$ cat src/rtl/stepgen_if.sv
// Host register bus for stepgen_ctrl.
// Write strobe/address/data plus a registered read port.
interface stepgen_if;
    logic        wr_en;
    logic [3:0]  wr_addr;
    logic [15:0] wr_data;
    logic [3:0]  rd_addr;
    logic [15:0] rd_data;

    modport master (
        output wr_en, wr_addr, wr_data, rd_addr,
        input  rd_data
    );

    modport slave (
        input  wr_en, wr_addr, wr_data, rd_addr,
        output rd_data
    );
endinterface

$ cat src/rtl/stepgen_ctrl.sv
// Step generator bank controller: shadow registers, atomic commit,
// IDLE/RUN/FAULT enable sequencing and commit watchdog.
module stepgen_ctrl #(
    parameter int N  = 4,
    parameter int F  = 10,
    parameter int T  = 5,
    parameter int WD = 16
) (
    input  logic                 clk,
    input  logic                 nreset,
    stepgen_if.slave             bus,
    input  logic                 wd_tick,
    output logic [N*(F+1)-1:0]   velocity,
    output logic [T-1:0]         dirtime,
    output logic [T-1:0]         steptime,
    output logic                 enable,
    output logic                 fault
);

    typedef enum logic [1:0] {
        S_IDLE,
        S_RUN,
        S_FAULT
    } state_t;

    state_t        r_state;
    logic [F:0]    r_shadow [N];
    logic [F:0]    r_vel    [N];
    logic [T-1:0]  r_sh_dt;
    logic [T-1:0]  r_sh_st;
    logic [T-1:0]  r_dt;
    logic [T-1:0]  r_st;
    logic [WD-1:0] r_wd_reload;
    logic [WD-1:0] r_wd_count;
    logic          r_en_req;
    logic          r_enable;
    logic          r_fault;
    logic [15:0]   r_rd_data;

    logic          w_ctrl;
    logic          w_en_new;
    logic          w_commit;
    logic          w_wd_on;
    logic          w_expire;
    logic [15:0]   w_rd;

    assign w_ctrl   = bus.wr_en && (bus.wr_addr == 4'd9);
    assign w_en_new = w_ctrl ? bus.wr_data[0] : r_en_req;
    assign w_commit = w_ctrl && bus.wr_data[1] && (r_state != S_FAULT);
    assign w_wd_on  = (r_state == S_RUN) && wd_tick && (r_wd_reload != '0);
    // A tick on count 0 or 1 expires, unless a commit reloads this cycle.
    assign w_expire = w_wd_on && (r_wd_count <= WD'(1)) && !w_commit;

    always_ff @(posedge clk or negedge nreset) begin
        if (!nreset) begin
            for (int i = 0; i < N; i++) r_shadow[i] <= '0;
            r_sh_dt     <= '0;
            r_sh_st     <= '0;
            r_wd_reload <= '0;
            r_en_req    <= 1'b0;
        end else if (bus.wr_en) begin
            for (int i = 0; i < N; i++)
                if (bus.wr_addr == 4'(i))
                    r_shadow[i] <= bus.wr_data[F:0];
            if (bus.wr_addr == 4'd8) begin
                r_sh_dt <= bus.wr_data[T-1:0];
                r_sh_st <= bus.wr_data[8+T-1:8];
            end
            if (bus.wr_addr == 4'd9)
                r_en_req <= bus.wr_data[0];
            if (bus.wr_addr == 4'd10)
                r_wd_reload <= bus.wr_data[WD-1:0];
        end
    end

    always_ff @(posedge clk or negedge nreset) begin
        if (!nreset) begin
            r_state    <= S_IDLE;
            for (int i = 0; i < N; i++) r_vel[i] <= '0;
            r_dt       <= '0;
            r_st       <= '0;
            r_wd_count <= '0;
            r_enable   <= 1'b0;
            r_fault    <= 1'b0;
        end else begin
            if (w_commit) begin
                for (int i = 0; i < N; i++) r_vel[i] <= r_shadow[i];
                r_dt       <= r_sh_dt;
                r_st       <= r_sh_st;
                r_wd_count <= r_wd_reload;
            end else if (w_wd_on && (r_wd_count != '0)) begin
                r_wd_count <= r_wd_count - 1'b1;
            end

            // Later assignments below override the commit's velocity load.
            case (r_state)
                S_IDLE: begin
                    if (w_commit && w_en_new) begin
                        r_state  <= S_RUN;
                        r_enable <= 1'b1;
                    end
                end
                S_RUN: begin
                    if (w_ctrl && !w_en_new) begin
                        r_state  <= S_IDLE;
                        r_enable <= 1'b0;
                        for (int i = 0; i < N; i++) r_vel[i] <= '0;
                    end else if (w_expire) begin
                        r_state <= S_FAULT;
                        r_fault <= 1'b1;
                        for (int i = 0; i < N; i++) r_vel[i] <= '0;
                    end
                end
                S_FAULT: begin
                    if (w_ctrl && !bus.wr_data[0]) begin
                        r_state  <= S_IDLE;
                        r_enable <= 1'b0;
                        r_fault  <= 1'b0;
                    end
                end
                default: r_state <= S_IDLE;
            endcase
        end
    end

    always_comb begin
        w_rd = '0;
        for (int i = 0; i < N; i++)
            if (bus.rd_addr == 4'(i))
                w_rd = {{(15-F){r_vel[i][F]}}, r_vel[i]};
        case (bus.rd_addr)
            4'd8: begin
                w_rd[T-1:0]   = r_dt;
                w_rd[8+T-1:8] = r_st;
            end
            4'd9:  w_rd[2:0] = {r_fault, r_state == S_RUN, r_en_req};
            4'd10: w_rd[WD-1:0] = r_wd_count;
            default: ;
        endcase
    end

    always_ff @(posedge clk or negedge nreset) begin
        if (!nreset) r_rd_data <= '0;
        else         r_rd_data <= w_rd;
    end

    for (genvar gi = 0; gi < N; gi++) begin : g_vel
        assign velocity[gi*(F+1) +: F+1] = r_vel[gi];
    end

    assign dirtime     = r_dt;
    assign steptime    = r_st;
    assign enable      = r_enable;
    assign fault       = r_fault;
    assign bus.rd_data = r_rd_data;

endmodule

$ cat src/flat_wrapper.sv
// flat-port wrapper written by rule: the top's interface ports become plain ports
module stepgen_ctrl_flat 
#(
    parameter int N  = 4,
    parameter int F  = 10,
    parameter int T  = 5,
    parameter int WD = 16
)
  (clk, nreset, wd_tick, velocity, dirtime, steptime, enable, fault, bus_wr_en, bus_wr_addr, bus_wr_data, bus_rd_addr, bus_rd_data);
  stepgen_if bus_i ();
  input  logic clk;
  input  logic nreset;
  input  logic wd_tick;
  output logic [N*(F+1)-1:0] velocity;
  output logic [T-1:0] dirtime;
  output logic [T-1:0] steptime;
  output logic enable;
  output logic fault;
  input wire logic [$bits(bus_i.wr_en)-1:0] bus_wr_en;
  input wire logic [$bits(bus_i.wr_addr)-1:0] bus_wr_addr;
  input wire logic [$bits(bus_i.wr_data)-1:0] bus_wr_data;
  input wire logic [$bits(bus_i.rd_addr)-1:0] bus_rd_addr;
  output wire logic [$bits(bus_i.rd_data)-1:0] bus_rd_data;
  assign bus_i.wr_en = bus_wr_en;
  assign bus_i.wr_addr = bus_wr_addr;
  assign bus_i.wr_data = bus_wr_data;
  assign bus_i.rd_addr = bus_rd_addr;
  assign bus_rd_data = bus_i.rd_data;
  stepgen_ctrl #(.N(N), .F(F), .T(T), .WD(WD)) u_core (.clk(clk), .nreset(nreset), .bus(bus_i), .wd_tick(wd_tick), .velocity(velocity), .dirtime(dirtime), .steptime(steptime), .enable(enable), .fault(fault));
endmodule
$ cat config.mk
export PLATFORM = asap7
export DESIGN_NAME = stepgen_ctrl_flat
export DESIGN_NICKNAME = d
export VERILOG_FILES = /design/src/rtl/stepgen_if.sv /design/src/rtl/stepgen_ctrl.sv /design/src/flat_wrapper.sv
export SDC_FILE = /design/constraint.sdc
export NUM_CORES = 1
export LEC_CHECK = 0
export BUFFER_PORTS_ARGS = -buffer_cell BUFx4_ASAP7_75t_R
export CORE_MARGIN = 1
export CORE_UTILIZATION = 40
export CORNER = BC
export CTS_CLUSTER_SIZE = 28
export DETAILED_ROUTE_END_ITERATION = 10
export HOLD_SLACK_MARGIN = 2.0
export PLACE_DENSITY = 0.66
export SYNTH_ARGS = -nofsm -noshare
export SYNTH_HDL_FRONTEND = slang
export SYNTH_SLANG_ARGS = --single-unit
export TNS_END_PERCENT = 1
$ cat constraint.sdc
# times in ps, capacitances in fF
create_clock -name clk -period 184 [get_ports clk]
set_input_delay 9.2 -clock clk [delete_from_list [all_inputs] [get_ports clk]]
set_output_delay 9.2 -clock clk [all_outputs]
set_load 2 [all_outputs]
==> results.md, run 1 <==
- Status: finished, violations left
- Failing checks: negative setup slack
- Nets: 1222
- Fin worst setup slack: -19.4 ps
- Wire per inst: 2.25 um
- Fill count: 1532
- Critical path class: reg2reg
- CTS clk-pin slew, worst paths: 15 ps
- Synth top area share: 0.510
- First-pass GRT wire length: 4550 um
- I/O Buffers: 99
- First drt pass iteration count: 4
- DP Wirelength: 2200 um
- CTS root buf: BUFx4
- Final setup violation count: 61
- Htree depth: 4
- Core ar.: 293 um^2
- Yosys warns: 1
- Worst IR Drop VDD: 0.0109 V
- CP endpoint: u_core.velocity[22]$_DFF_PN0_
- Pin count of the biggest net entering global routing: 49
- Synth-to-layout area growth: 31.4%
- Synth Register Bits: 161
- Share of layout cells above drive strength 1: 0.367
- Area leader, netlist: DFFASRHQNx1
- Skew-Pair Late Insertion Delay: 64 ps
- Post-Route WL: 3000 um
- R2r startpoint: u_core.r_wd_reload[6]$_DFFE_PN0P_
- Yosys cell types: 40
- Worst Path Buf+Inv: 2
- Leakage Power: 82.3 nW
- CTS buffer count: 17
- Vias in the first global route: 8145
- I/O Pins: 100
- Antenna Cells: 0
- RSZ-0062 raised after global routing: true
- Die Height: 19.3 um
- CTS tree: done
- Crit-path most repeated cell: AOI21x1
- Syn_area_per_cell: 0.149 um^2
- Iteration-0 DRC count of the detailed router: 230
- Routability cong.: 0.567
- Final hold vios: 0
- DRC: 0
- Maximum clock insertion buffer count: 2
- Worst rel slew slack: 0.494
- Slowest CP cell: DFFASRHQNx1
- Critical path required time: 233 ps
- R2r setup slk: -19 ps
- Pre-CTS setup slack: -17.8 ps
- FP Rows: 63
- Worst reg2reg path endpoint: u_core.velocity[22]$_DFF_PN0_
- Slowest stage delay, CP: 44 ps
- Cell Chain, Critical Path: AND4x1, AND5x2, AOI21x1, AOI21x1, BUFx6f, BUFx12f, OA211x2
- Global Route Usage Sum: 0.100
- Worst hold path type: in2async
- Fmax: 4920 MHz
- Pwr Density: 28100 nW/um^2
- Die width: 19.3 um
- Minimum clock period: 203 ps
- Cell area after synthesis: 120 um^2
- DR vias/cell: 6.94
- Clock Skew: 4.75 ps
- Cells after Synth: 801
- Fin Setup TNS: -791 ps
- Final Cycle Share: 1.11
- Crit start category: flop
- Antenna Violating Nets Remaining: 0
- R2R depth: 7
- Crit path depth: 7
- Initial Util: 0.409
- Die Footprint: 372 um^2
- Crit. Startpoint: u_core.r_wd_reload[6]$_DFFE_PN0P_
- Largest cells by area after synthesis: DFFASRHQNx1 (51%), NAND2x1 (7.7%), AO21x1 (7.2%)
- Worst setup EP type: flop
- Family with the most delay on the worst path: simple AND/OR/NAND/NOR gates
- Final Max Tran Viols: 0
- Worst EP arrival: 252 ps
- Via count: 9253
- Worst Path Max Fanout: 12
- Max Cap Violations: 0
- Total gr overflow: 0
- Sink Count: 161
- Sequential area share after synthesis: 0.510
- Worst-Margin Slew: 162 ps
[state kept, by name, summed over array words and instances (netlist names)]
name,cells
u_core.bus.rd_data,16
u_core.dirtime,5
u_core.enable,1
u_core.fault,1
u_core.r_en_req,1
u_core.r_sh_dt,5
u_core.r_sh_st,5
u_core.r_shadow,44
u_core.r_state,2
u_core.r_wd_count,16
u_core.r_wd_reload,16
u_core.steptime,5
u_core.velocity,44
[cell type report]
cell class | count | area [um^2] | share of cell area
Tie cell | 161 | 7.04 | 0.0448
Clock inverter | 15 | 2.04 | 0.0130
Tap cell | 126 | 3.67 | 0.0234
Multi-Input combinational cell | 478 | 49.8 | 0.316
Timing Repair Buffer | 273 | 25.9 | 0.165
Inverter | 102 | 4.48 | 0.0285
Clock buffer | 17 | 3.37 | 0.0214
Sequential cell | 161 | 61.0 | 0.388
[Yosys cell counts]
master	instances
XNOR2x1	1
XOR2x2	2
OR4x1	6
AND3x1	11
OA22x2	9
OR5x1	5
AND4x1	10
AOI221x1	3
AND2x4	1
OAI22x1	16
AO221x1	2
OR3x2	1
OR4x2	3
INVx1	101
BUFx3	5
BUFx6f	6
AO221x2	2
AND5x2	1
AOI21x1	3
DFFASRHQNx1	161
AO31x2	8
OR3x1	11
OAI21x1	7
AO21x1	98
OA222x2	4
AND5x1	5
OA211x2	50
BUFx4f	1
NOR2x1	55
OR3x4	1
OR2x2	1
INVx2	1
TIEHIx1	1
AND2x2	6
AND4x2	3
OA21x2	42
BUFx2	48
AOI211x1	3
NAND2x1	106
AO32x1	1
[logic make-up (layout without fill, tap and decap cells)]
| group | Yosys count | in the layout | share of synthesized area |
|---|---|---|---|
| AOI/OAI and AO/OA | 248 | 249 | 0.233 |
| and+or+nand+nor | 226 | 226 | 0.174 |
| buffers and inverters | 162 | 407 | 0.0786 |
| DFF | 161 | 161 | 0.510 |
| xor gates and xnor gates | 3 | 3 | 0.00414 |
| other | 1 | 161 | 0.000365 |
[repair_timing]
| item | 4_1_cts | 5_1_grt |
|---|---|---|
| hold buffers | 75 | 0 |
| setup endpoints to repair | 68 | 72 |
| cloned | 4 | 0 |
| hold endpoints to repair | 146 | 0 |
| setup buffers | 3 | 1 |
| resized for setup | 14 | 4 |
| pin swaps | 9 | 1 |
[cells in the final DEF, fill, tap and decap left out, drive strengths merged]
| cell type | n |
|---|---|
| OA211 | 50 |
| AND5 | 6 |
| OR5 | 5 |
| AND2 | 7 |
| AO21 | 98 |
| OA22 | 9 |
| INV | 114 |
| AO32 | 1 |
| OR2 | 1 |
| AO221 | 5 |
| NOR2 | 55 |
| OR4 | 9 |
| AOI21 | 3 |
| AO31 | 8 |
| OAI22 | 16 |
| OA222 | 4 |
| AND4 | 13 |
| BUF | 290 |
| XOR2 | 2 |
| OA21 | 42 |
| OR3 | 13 |
| OAI21 | 7 |
| AOI211 | 3 |
| XNOR2 | 1 |
| CKINVDC | 3 |
| NAND2 | 106 |
| AND3 | 11 |
| TIEHI | 161 |
| DFFASRHQN | 161 |
| AOI221 | 3 |
[worst min path at each step]
stage	depth (start not counted)	to	start	slack [ps]
6_report	5	u_core.r_shadow[38]$_DFFE_PN0P_	nreset	4
5_1_grt	5	u_core.r_sh_st[2]$_DFFE_PN0P_	bus_wr_addr[0]	4
4_1_cts	5	u_core.r_wd_count[8]$_DFFE_PN0P_	nreset	3
3_5_place_dp	1	u_core.r_sh_st[4]$_DFFE_PN0P_	nreset	29
3_3_place_gp	1	u_core.r_sh_st[4]$_DFFE_PN0P_	nreset	29
2_1_floorplan	0	u_core.bus.rd_data[0]$_DFF_PN0_	nreset	-8
[layer usage]
layer / global-route usage / vias up / routed length (um)
M1: - / 3341 / -
M7: 0 / - / 0
M5: 0.0224 / 0 / 68
M2: 0.251 / 5185 / 1140
M6: 0 / 0 / 0
M3: 0.195 / 655 / 1450
M4: 0.0220 / 72 / 339
[worst register-to-register path: cells and delay by family (launching register included)]
| family | cells | stage delay [ps] |
|---|---|---|
| AND/OR/NAND/NOR | 2 | 54 |
| flip-flops | 1 | 44 |
| buffers and inverters | 2 | 35 |
| AO/OA/AOI/OAI | 3 | 56 |
[through the flow]
| stage | instance area (um^2) | util | hold slack, ps | instances | total power [mW] |
|---|---|---|---|---|---|
| floorplan | 127 | - | -7.70 | 961 | 2.67 |
| global placement | 145 | 0.493 | 29.0 | 1218 | 3.19 |
| detailed placement | 145 | 0.493 | 29.2 | 1218 | 3.20 |
| CTS | 157 | 0.536 | 2.63 | 1332 | 4.42 |
| global route | 157 | 0.537 | 4.09 | 1333 | 4.54 |
| finish | 157 | 0.537 | 3.59 | 1333 | 4.42 |
[power by group]
| part | internal [mW] | total [mW] | switching, mW |
|---|---|---|---|
| Sequential | 1.52 | 1.75 | 0.233 |
| Combinational | 0.851 | 1.50 | 0.652 |
| Clock | 0.574 | 1.16 | 0.589 |
Power figures use the tool's default switching activity.
==> run 2: changes to the inputs <==
CORE_MARGIN = 1.5   (was 1)
==> run 2 against run 1 <==
  * The flow still finishes with violations (negative setup slack)
  * Via count fell by 0.38%
  * Fmax shrank 2.0%
  * Sequential cell count did not move
  * Worst setup slack lost 4.1 ps
  * Global-route usage fell by 1.1 points
  * Hold slack worse by 0.66 ps
  * Highest routed layer unchanged
  * Cell count decreased by 0.53%
==> results.md, run 2 (synthesis results as in run 1) <==
- Worst Path Max Fanout: 30 (+18)
- CTS buffer count: 17 (unchanged)
- Total gr overflow: 0 (unchanged)
- Nets: 1215 (-0.57%)
- Fin Hold WS: 2.93 ps (-0.663 ps)
- Critical path class: reg2reg
- Most frequent cells in the layout: DFFASRHQNx1 (161), TIEHIx1 (161), NAND2x1 (105)
- Slowest stage delay, CP: 47 ps (+3 ps)
- Die Footprint: 412 um^2 (+11%)
- Final Max Tran Viols: 0 (unchanged)
- Iteration-0 DRC count of the detailed router: 231 (+0.43%)
- GR peak layer: M2
- Skew-Pair Late Insertion Delay: 65 ps (about the same)
- Pwr Density: 28800 nW/um^2 (+2.4%)
- Worst setup EP type: flop
- Sink Count: 161 (unchanged)
- DP Wirelength: 2220 um (+1.3%)
- Dpl cells: 1211 (-0.57%)
- Htree depth: 4 (unchanged)
- Leakage Power: 80.9 nW (-1.6%)
- Share of layout cells above drive strength 1: 0.364 (-0.00286)
- Antenna Violating Nets Remaining: 0 (unchanged)
- RSZ-0062 raised after global routing: true
- Crit start category: flop
- Antenna Cells: 0 (unchanged)
- Post-Layout Cell Count: 1326 (-0.53%)
- Cell Chain, Critical Path: BUFx3, OA21x2, AND2x2, BUFx24, NAND2x1, OA211x2
- First-pass GRT wire length: 4550 um (about the same)
- Via count: 9218 (-0.38%)
- GR Util M3: 0.175 (-0.0204)
- Placed Area: 144 um^2 (-0.34%)
- CTS tree: done
- Slowest CP cell: DFFASRHQNx1
- Critical path required time: 232 ps (about the same)
- Failing checks: negative setup slack
- DR vias/cell: 6.95 (+0.15%)
- Die width: 20.3 um (+5.2%)
- M2 usage: 0.217 (-0.0346)
- Worst EP arrival: 256 ps (+3 ps)
- Worst IR Drop VDD: 0.0101 V (-6.9%)
- I/O Buffers: 99 (unchanged)
- CTS clk-pin slew, worst paths: 13 ps (-2 ps)
- Fin worst setup slack: -23.5 ps (-4.09 ps)
- Worst rel slew slack: 0.589 (+0.0952)
- Die Height: 20.3 um (+5.2%)
- Wire per inst: 2.30 um (+2.2%)
- Initial Util: 0.407 (-0.00128)
- DRC: 0 (unchanged)
- Final Cycle Share: 1.13 (+0.0222)
- Maximum clock insertion buffer count: 2 (unchanged)
- Fmax: 4820 MHz (-2.0%)
- Worst Path Buf+Inv: 2 (unchanged)
- Post-route cell area: 156 um^2 (-0.69%)
- Synth-to-layout area growth: 30.5%
- Post-Route WL: 3050 um (+1.6%)
- Global Route Usage Sum: 0.0890 (-0.0110)
- Vias in the first global route: 7982 (-2.0%)
- Minimum clock period: 207 ps (+4.09 ps)
- Max Cap Violations: 0 (unchanged)
- CTS root buf: BUFx4
- Routability cong.: 0.567 (about the same)
- Pin count of the biggest net entering global routing: 47 (-4.1%)
- Fin Setup TNS: -1037 ps (-247 ps)
- I/O Pins: 100 (unchanged)
- Worst-Margin Slew: 131 ps (-30.5 ps)
- Family with the most delay on the worst path: flip-flops
- Worst hold path type: in2reg
- First drt pass iteration count: 4 (unchanged)
- Final hold vios: 0 (unchanged)
- FP Rows: 63 (unchanged)
- Clock Skew: 5.40 ps (+0.648 ps)
- Final setup violation count: 70 (+15%)
- Status: finished, violations left
- Core ar.: 294 um^2 (+0.31%)
- M4 usage: 0.0237 (+0.00166)
## run 2: cell types whose count changed in the layout (fill, tap and decap cells not counted), sizes merged
cell     before  now
INV         114  110
CKINVDC       3    1
AO221         5    4
## run 2: what timing repair did
action / CTS / global route
pin swaps: 13 / 2
gates resized for setup: 8 / 4
cloned: 2 / 2
endpoints found under the hold margin: 180 / 1
hold buffers: 76 / 1
setup buffers: 0 / 2
setup endpoints to repair: 71 / 73
## run 2: final timing paths
check | start | to | slack, ps | cells past startpoint
setup / recovery | u_core.r_state[1]$_DFFE_PN0P_ | u_core.velocity[30]$_DFF_PN0_ | -23 | 6
hold / removal | bus_wr_addr[1] | u_core.r_shadow[7]$_DFFE_PN0P_ | 3 | 4
setup reg to reg | u_core.r_state[1]$_DFFE_PN0P_ | u_core.velocity[30]$_DFF_PN0_ | -23 | 6
hold reg to reg | u_core.steptime[2]$_DFFE_PN0P_ | u_core.bus.rd_data[10]$_DFF_PN0_ | 45 | 2
max in group asynchronous | nreset | u_core.r_wd_reload[9]$_DFFE_PN0P_ | 117 | 6
min in group asynchronous | nreset | u_core.velocity[31]$_DFF_PN0_ | 7 | 6
## run 2: cell type report
class | count | area, um^2
fill | 1558 | 138
sequential | 161 | 61.0
multi-input combinational | 477 | 49.6
timing repair buffer | 267 | 24.9
tie | 161 | 7.04
inverter | 102 | 4.48
clock buffer | 23 | 4.39
tap | 126 | 3.67
clock inverter | 9 | 1.04
## run 2: where the power goes
group          internal (mW)  total (mW)  switching, mW
Combinational          0.849        1.50          0.654
Sequential              1.52        1.76          0.237
Clock                  0.694        1.23          0.539
## run 2: metal layers
layer	part of all wire	wire length, um	up-vias
M7	0	0	-
M1	-	-	3324
M5	0.025	76	0
M4	0.12	362	74
M2	0.37	1130	5118
M6	0	0	0
M3	0.49	1480	702
## run 2: stage by stage
step           setup WS (ps)  utilization  total power [mW]
2_1_floorplan          -23.7            -              2.67
3_3_place_gp           -22.6        0.490              3.21
3_5_place_dp           -25.1        0.490              3.22
4_1_cts                -22.9        0.530              4.50
5_1_grt                -27.9        0.531              4.61
6_report               -23.5        0.531              4.49
## run 2: worst min-delay path, cell delays in order
cell and delay [ps]:
BUFx4 17, AND4x1 12, BUFx3 21, AO21x1 19
==> run 3: changes to the inputs <==
ABC_AREA = 1   (was unset)
CORE_ASPECT_RATIO = 0.9   (was unset)
CORE_MARGIN = unset   (was 1.5)
==> run 3 against run 2 <==
  * The run still ends with negative setup slack unresolved
  * Sequential cell count is the same
  * Clock skew shrank 1.8 ps
  * Die area decreased by 7.5%
  * Largest power group is now combinational logic
  * Fmax rose by 5.6%
==> results.md, run 3 <==
- Global Route Usage Sum: 0.0955 (+0.00651)
- Worst Path Buf+Inv: 2 (unchanged)
- Worst-Margin Slew: 102 ps (-29.5 ps)
- Sink Count: 161 (unchanged)
- Sequential area share after synthesis: 0.497 (-0.0125)
- Total chip power: 4.55 mW (+1.2%)
- Final setup violation count: 57 (-19%)
- Critical path required time: 232 ps (about the same)
- Clock Skew: 3.60 ps (-1.79 ps)
- Cell Chain, Critical Path: NAND2x1, NOR2x1, NAND2x1, OAI21x1, INVx1, NAND3x1, NAND2x2, BUFx6f, AND2x2
- Core ar.: 303 um^2 (+3.2%)
- DRC: 0 (unchanged)
- Nets: 1276 (+5.0%)
- Via count: 9075 (-1.6%)
- Fmax: 5090 MHz (+5.6%)
- Synth-to-layout area growth: 31.5%
- Family with the most delay on the worst path: simple AND/OR/NAND/NOR gates
- First-pass GRT wire length: 4480 um (-1.7%)
- Yosys cell types: 33 (-18%)
- Wire per inst: 2.10 um (-8.7%)
- Fin worst setup slack: -12.5 ps (+10.9 ps)
- Synth top area share: 0.497 (-0.0125)
- Routability cong.: 0.588 (+3.8%)
- Critical path class: reg2reg
- Syn_area_per_cell: 0.145 um^2 (-2.9%)
- First drt pass iteration count: 6 (+2)
- Crit-path most repeated cell: NAND2x1
- Final Max Tran Viols: 0 (unchanged)
- Die Footprint: 381 um^2 (-7.5%)
- Worst hold path type: in2async
- Antenna Violating Nets Remaining: 0 (unchanged)
- Die Height: 18.6 um (-8.3%)
- CTS tree: done
- Htree depth: 4 (unchanged)
- Yosys warns: 1 (unchanged)
- RSZ-0062 raised after global routing: true
- Slowest stage delay, CP: 45 ps (-2 ps)
- Skew-Pair Late Insertion Delay: 63 ps (-2 ps)
- Worst IR Drop VDD: 0.00799 V (-21%)
- CTS buffer count: 17 (unchanged)
- Fill count: 1572 (+0.90%)
- Top-count cell post-synth: DFFASRHQNx1
- Worst rel slew slack: 0.681 (+0.0922)
- Pin count of the biggest net entering global routing: 53 (+13%)
- Cells after Synth: 846 (+5.6%)
- Leakage Power: 89.4 nW (+10%)
- Top cells by count, synth: DFFASRHQNx1 (161), NAND2x1 (146), INVx1 (109), OA21x2 (93), NOR2x1 (72)
- I/O Pins: 100 (unchanged)
- Asr flop ratio synth: 1.00 (unchanged)
- Ys flop type: DFFASRHQNx1
- Max Cap Violations: 0 (unchanged)
- Post-Layout Cell Count: 1383 (+4.3%)
- FP Rows: 61 (-3.2%)
- Maximum clock insertion buffer count: 2 (unchanged)
- Vias in the first global route: 8142 (+2.0%)
- Cell area after synthesis: 123 um^2 (+2.5%)
- Minimum clock period: 197 ps (-10.9 ps)
- Initial Util: 0.405 (-0.00260)
- CTS root buf: BUFx4
- Final Cycle Share: 1.07 (-0.0594)
- Iteration-0 DRC count of the detailed router: 311 (+35%)
- I/O Buffers: 99 (unchanged)
- Most frequent cells in the layout: DFFASRHQNx1 (161), TIEHIx1 (161), NAND2x1 (145)
- Total gr overflow: 0 (unchanged)
- Antenna Cells: 0 (unchanged)
- Pwr Density: 28200 nW/um^2 (-2.0%)
- Share of layout cells above drive strength 1: 0.347 (-0.0176)
- Dpl cells: 1274 (+5.2%)
- Synth Register Bits: 161 (unchanged)
- CTS clk-pin slew, worst paths: 14 ps (about the same)
- Worst EP arrival: 245 ps (-11 ps)
- Largest cells by area after synthesis: DFFASRHQNx1 (50%), NAND2x1 (10%), OA21x2 (7.7%)
- Worst Path Max Fanout: 8 (-73%)
- Die width: 20.5 um (+0.81%)
- Slowest CP cell: DFFASRHQNx1
- Status: finished, violations left
- DR vias/cell: 6.56 (-5.6%)
- Worst setup EP type: flop
- DP Wirelength: 2160 um (-2.9%)
- Area leader, netlist: DFFASRHQNx1
- Crit start category: flop
- Failing checks: negative setup slack
- Post-Route WL: 2900 um (-4.8%)
- Final hold vios: 0 (unchanged)
==> run 3: cell count changes after synthesis, moves of 12 or more <==
cell     delta
AOI21x1    +53
OAI21x1    +18
OA211x2    -50
BUFx2      -15
AO22x1     +12
AO21x1     -56
NOR2x1     +17
OA21x2     +51
NAND2x1    +40
OAI22x1    -16
==> run 3: cell families (layout without fill, tap and decap cells) <==
kind of cell / after synthesis / after routing / share of synthesized area
buffers and inverters: 155 / 410 / 0.0696
and+or+nand+nor: 285 / 285 / 0.214
other: 1 / 161 / 0.000356
AOI/OAI and AO/OA: 237 / 237 / 0.209
xor gates and xnor gates: 7 / 7 / 0.00915
DFF: 161 / 161 / 0.497
==> run 3: power by group <==
part	leakage, nW	switching (mW)	internal [mW]
Combinational	66.2	0.789	0.854
Sequential	18.2	0.165	1.47
Clock	4.99	0.563	0.709
Total	89.4	1.52	3.03
==> run 3: final timing paths <==
check                                                   from                           endpoint  slack (ps)  cells after the start
setup reg to reg           u_core.r_wd_reload[3]$_DFFE_PN0P_      u_core.r_state[1]$_DFFE_PN0P_         -13                      9
max in group asynchronous                             nreset  u_core.r_wd_reload[8]$_DFFE_PN0P_         137                      5
setup / recovery           u_core.r_wd_reload[3]$_DFFE_PN0P_      u_core.r_state[1]$_DFFE_PN0P_         -13                      9
hold / removal                                        nreset          u_core.enable$_DFFE_PN0P_           4                      5
min in group clk                              bus_wr_addr[1]  u_core.r_wd_reload[1]$_DFFE_PN0P_           6                      5
hold reg to reg            u_core.r_wd_count[15]$_DFFE_PN0P_   u_core.bus.rd_data[15]$_DFF_PN0_          46                      2
==> run 3: final cells by class <==
cell class	count	area, um^2	share of cell area
clock buffers	22	4.37	0.0271
clock inverters	10	1.68	0.0104
inverters	111	5.02	0.0311
multi-input cells	529	53.3	0.330
flip-flops and latches	161	61.0	0.378
well taps	122	3.56	0.0220
tie cells	161	7.04	0.0436
repair buffers	267	25.4	0.157
==> run 3: routing by layer <==
layer | GRT usage | wire length [um] | up-vias
M7 | 0.00254 | 9 | -
M5 | 0.0204 | 66 | 5
M4 | 0.0209 | 325 | 83
M2 | 0.249 | 1150 | 5065
M1 | - | - | 3347
M3 | 0.179 | 1350 | 571
M6 | 0.000491 | 2 | 4
==> run 3: tightest hold or removal path, delay by kind of cell <==
| family | cells | cell delay [ps] |
|---|---|---|
| buffers and inverters | 5 | 74 |
==> run 3: repair_timing <==
item | 4_1_cts | 5_1_grt
endpoints found under the hold margin | 172 | 0
gates cloned | 2 | 0
setup endpoints to repair | 62 | 62
gates resized for setup | 18 | 5
pin swaps | 12 | 1
hold buffers | 74 | 0
setup buffers | 1 | 0
==> run 3: stage by stage <==
stage / hold WS [ps] / utilization / instance area, um^2 / setup TNS (ps) / worst slack [ps]
2_1_floorplan: -7.70 / - / 130 / -1399 / -34.4
3_5_place_dp: 20.6 / 0.491 / 149 / -543 / -14.8
5_1_grt: 3.08 / 0.532 / 161 / -808 / -19.2
4_1_cts: 4.86 / 0.532 / 161 / -399 / -12.3
6_report: 4.39 / 0.532 / 161 / -423 / -12.5
3_3_place_gp: 20.6 / 0.491 / 149 / -482 / -13.5
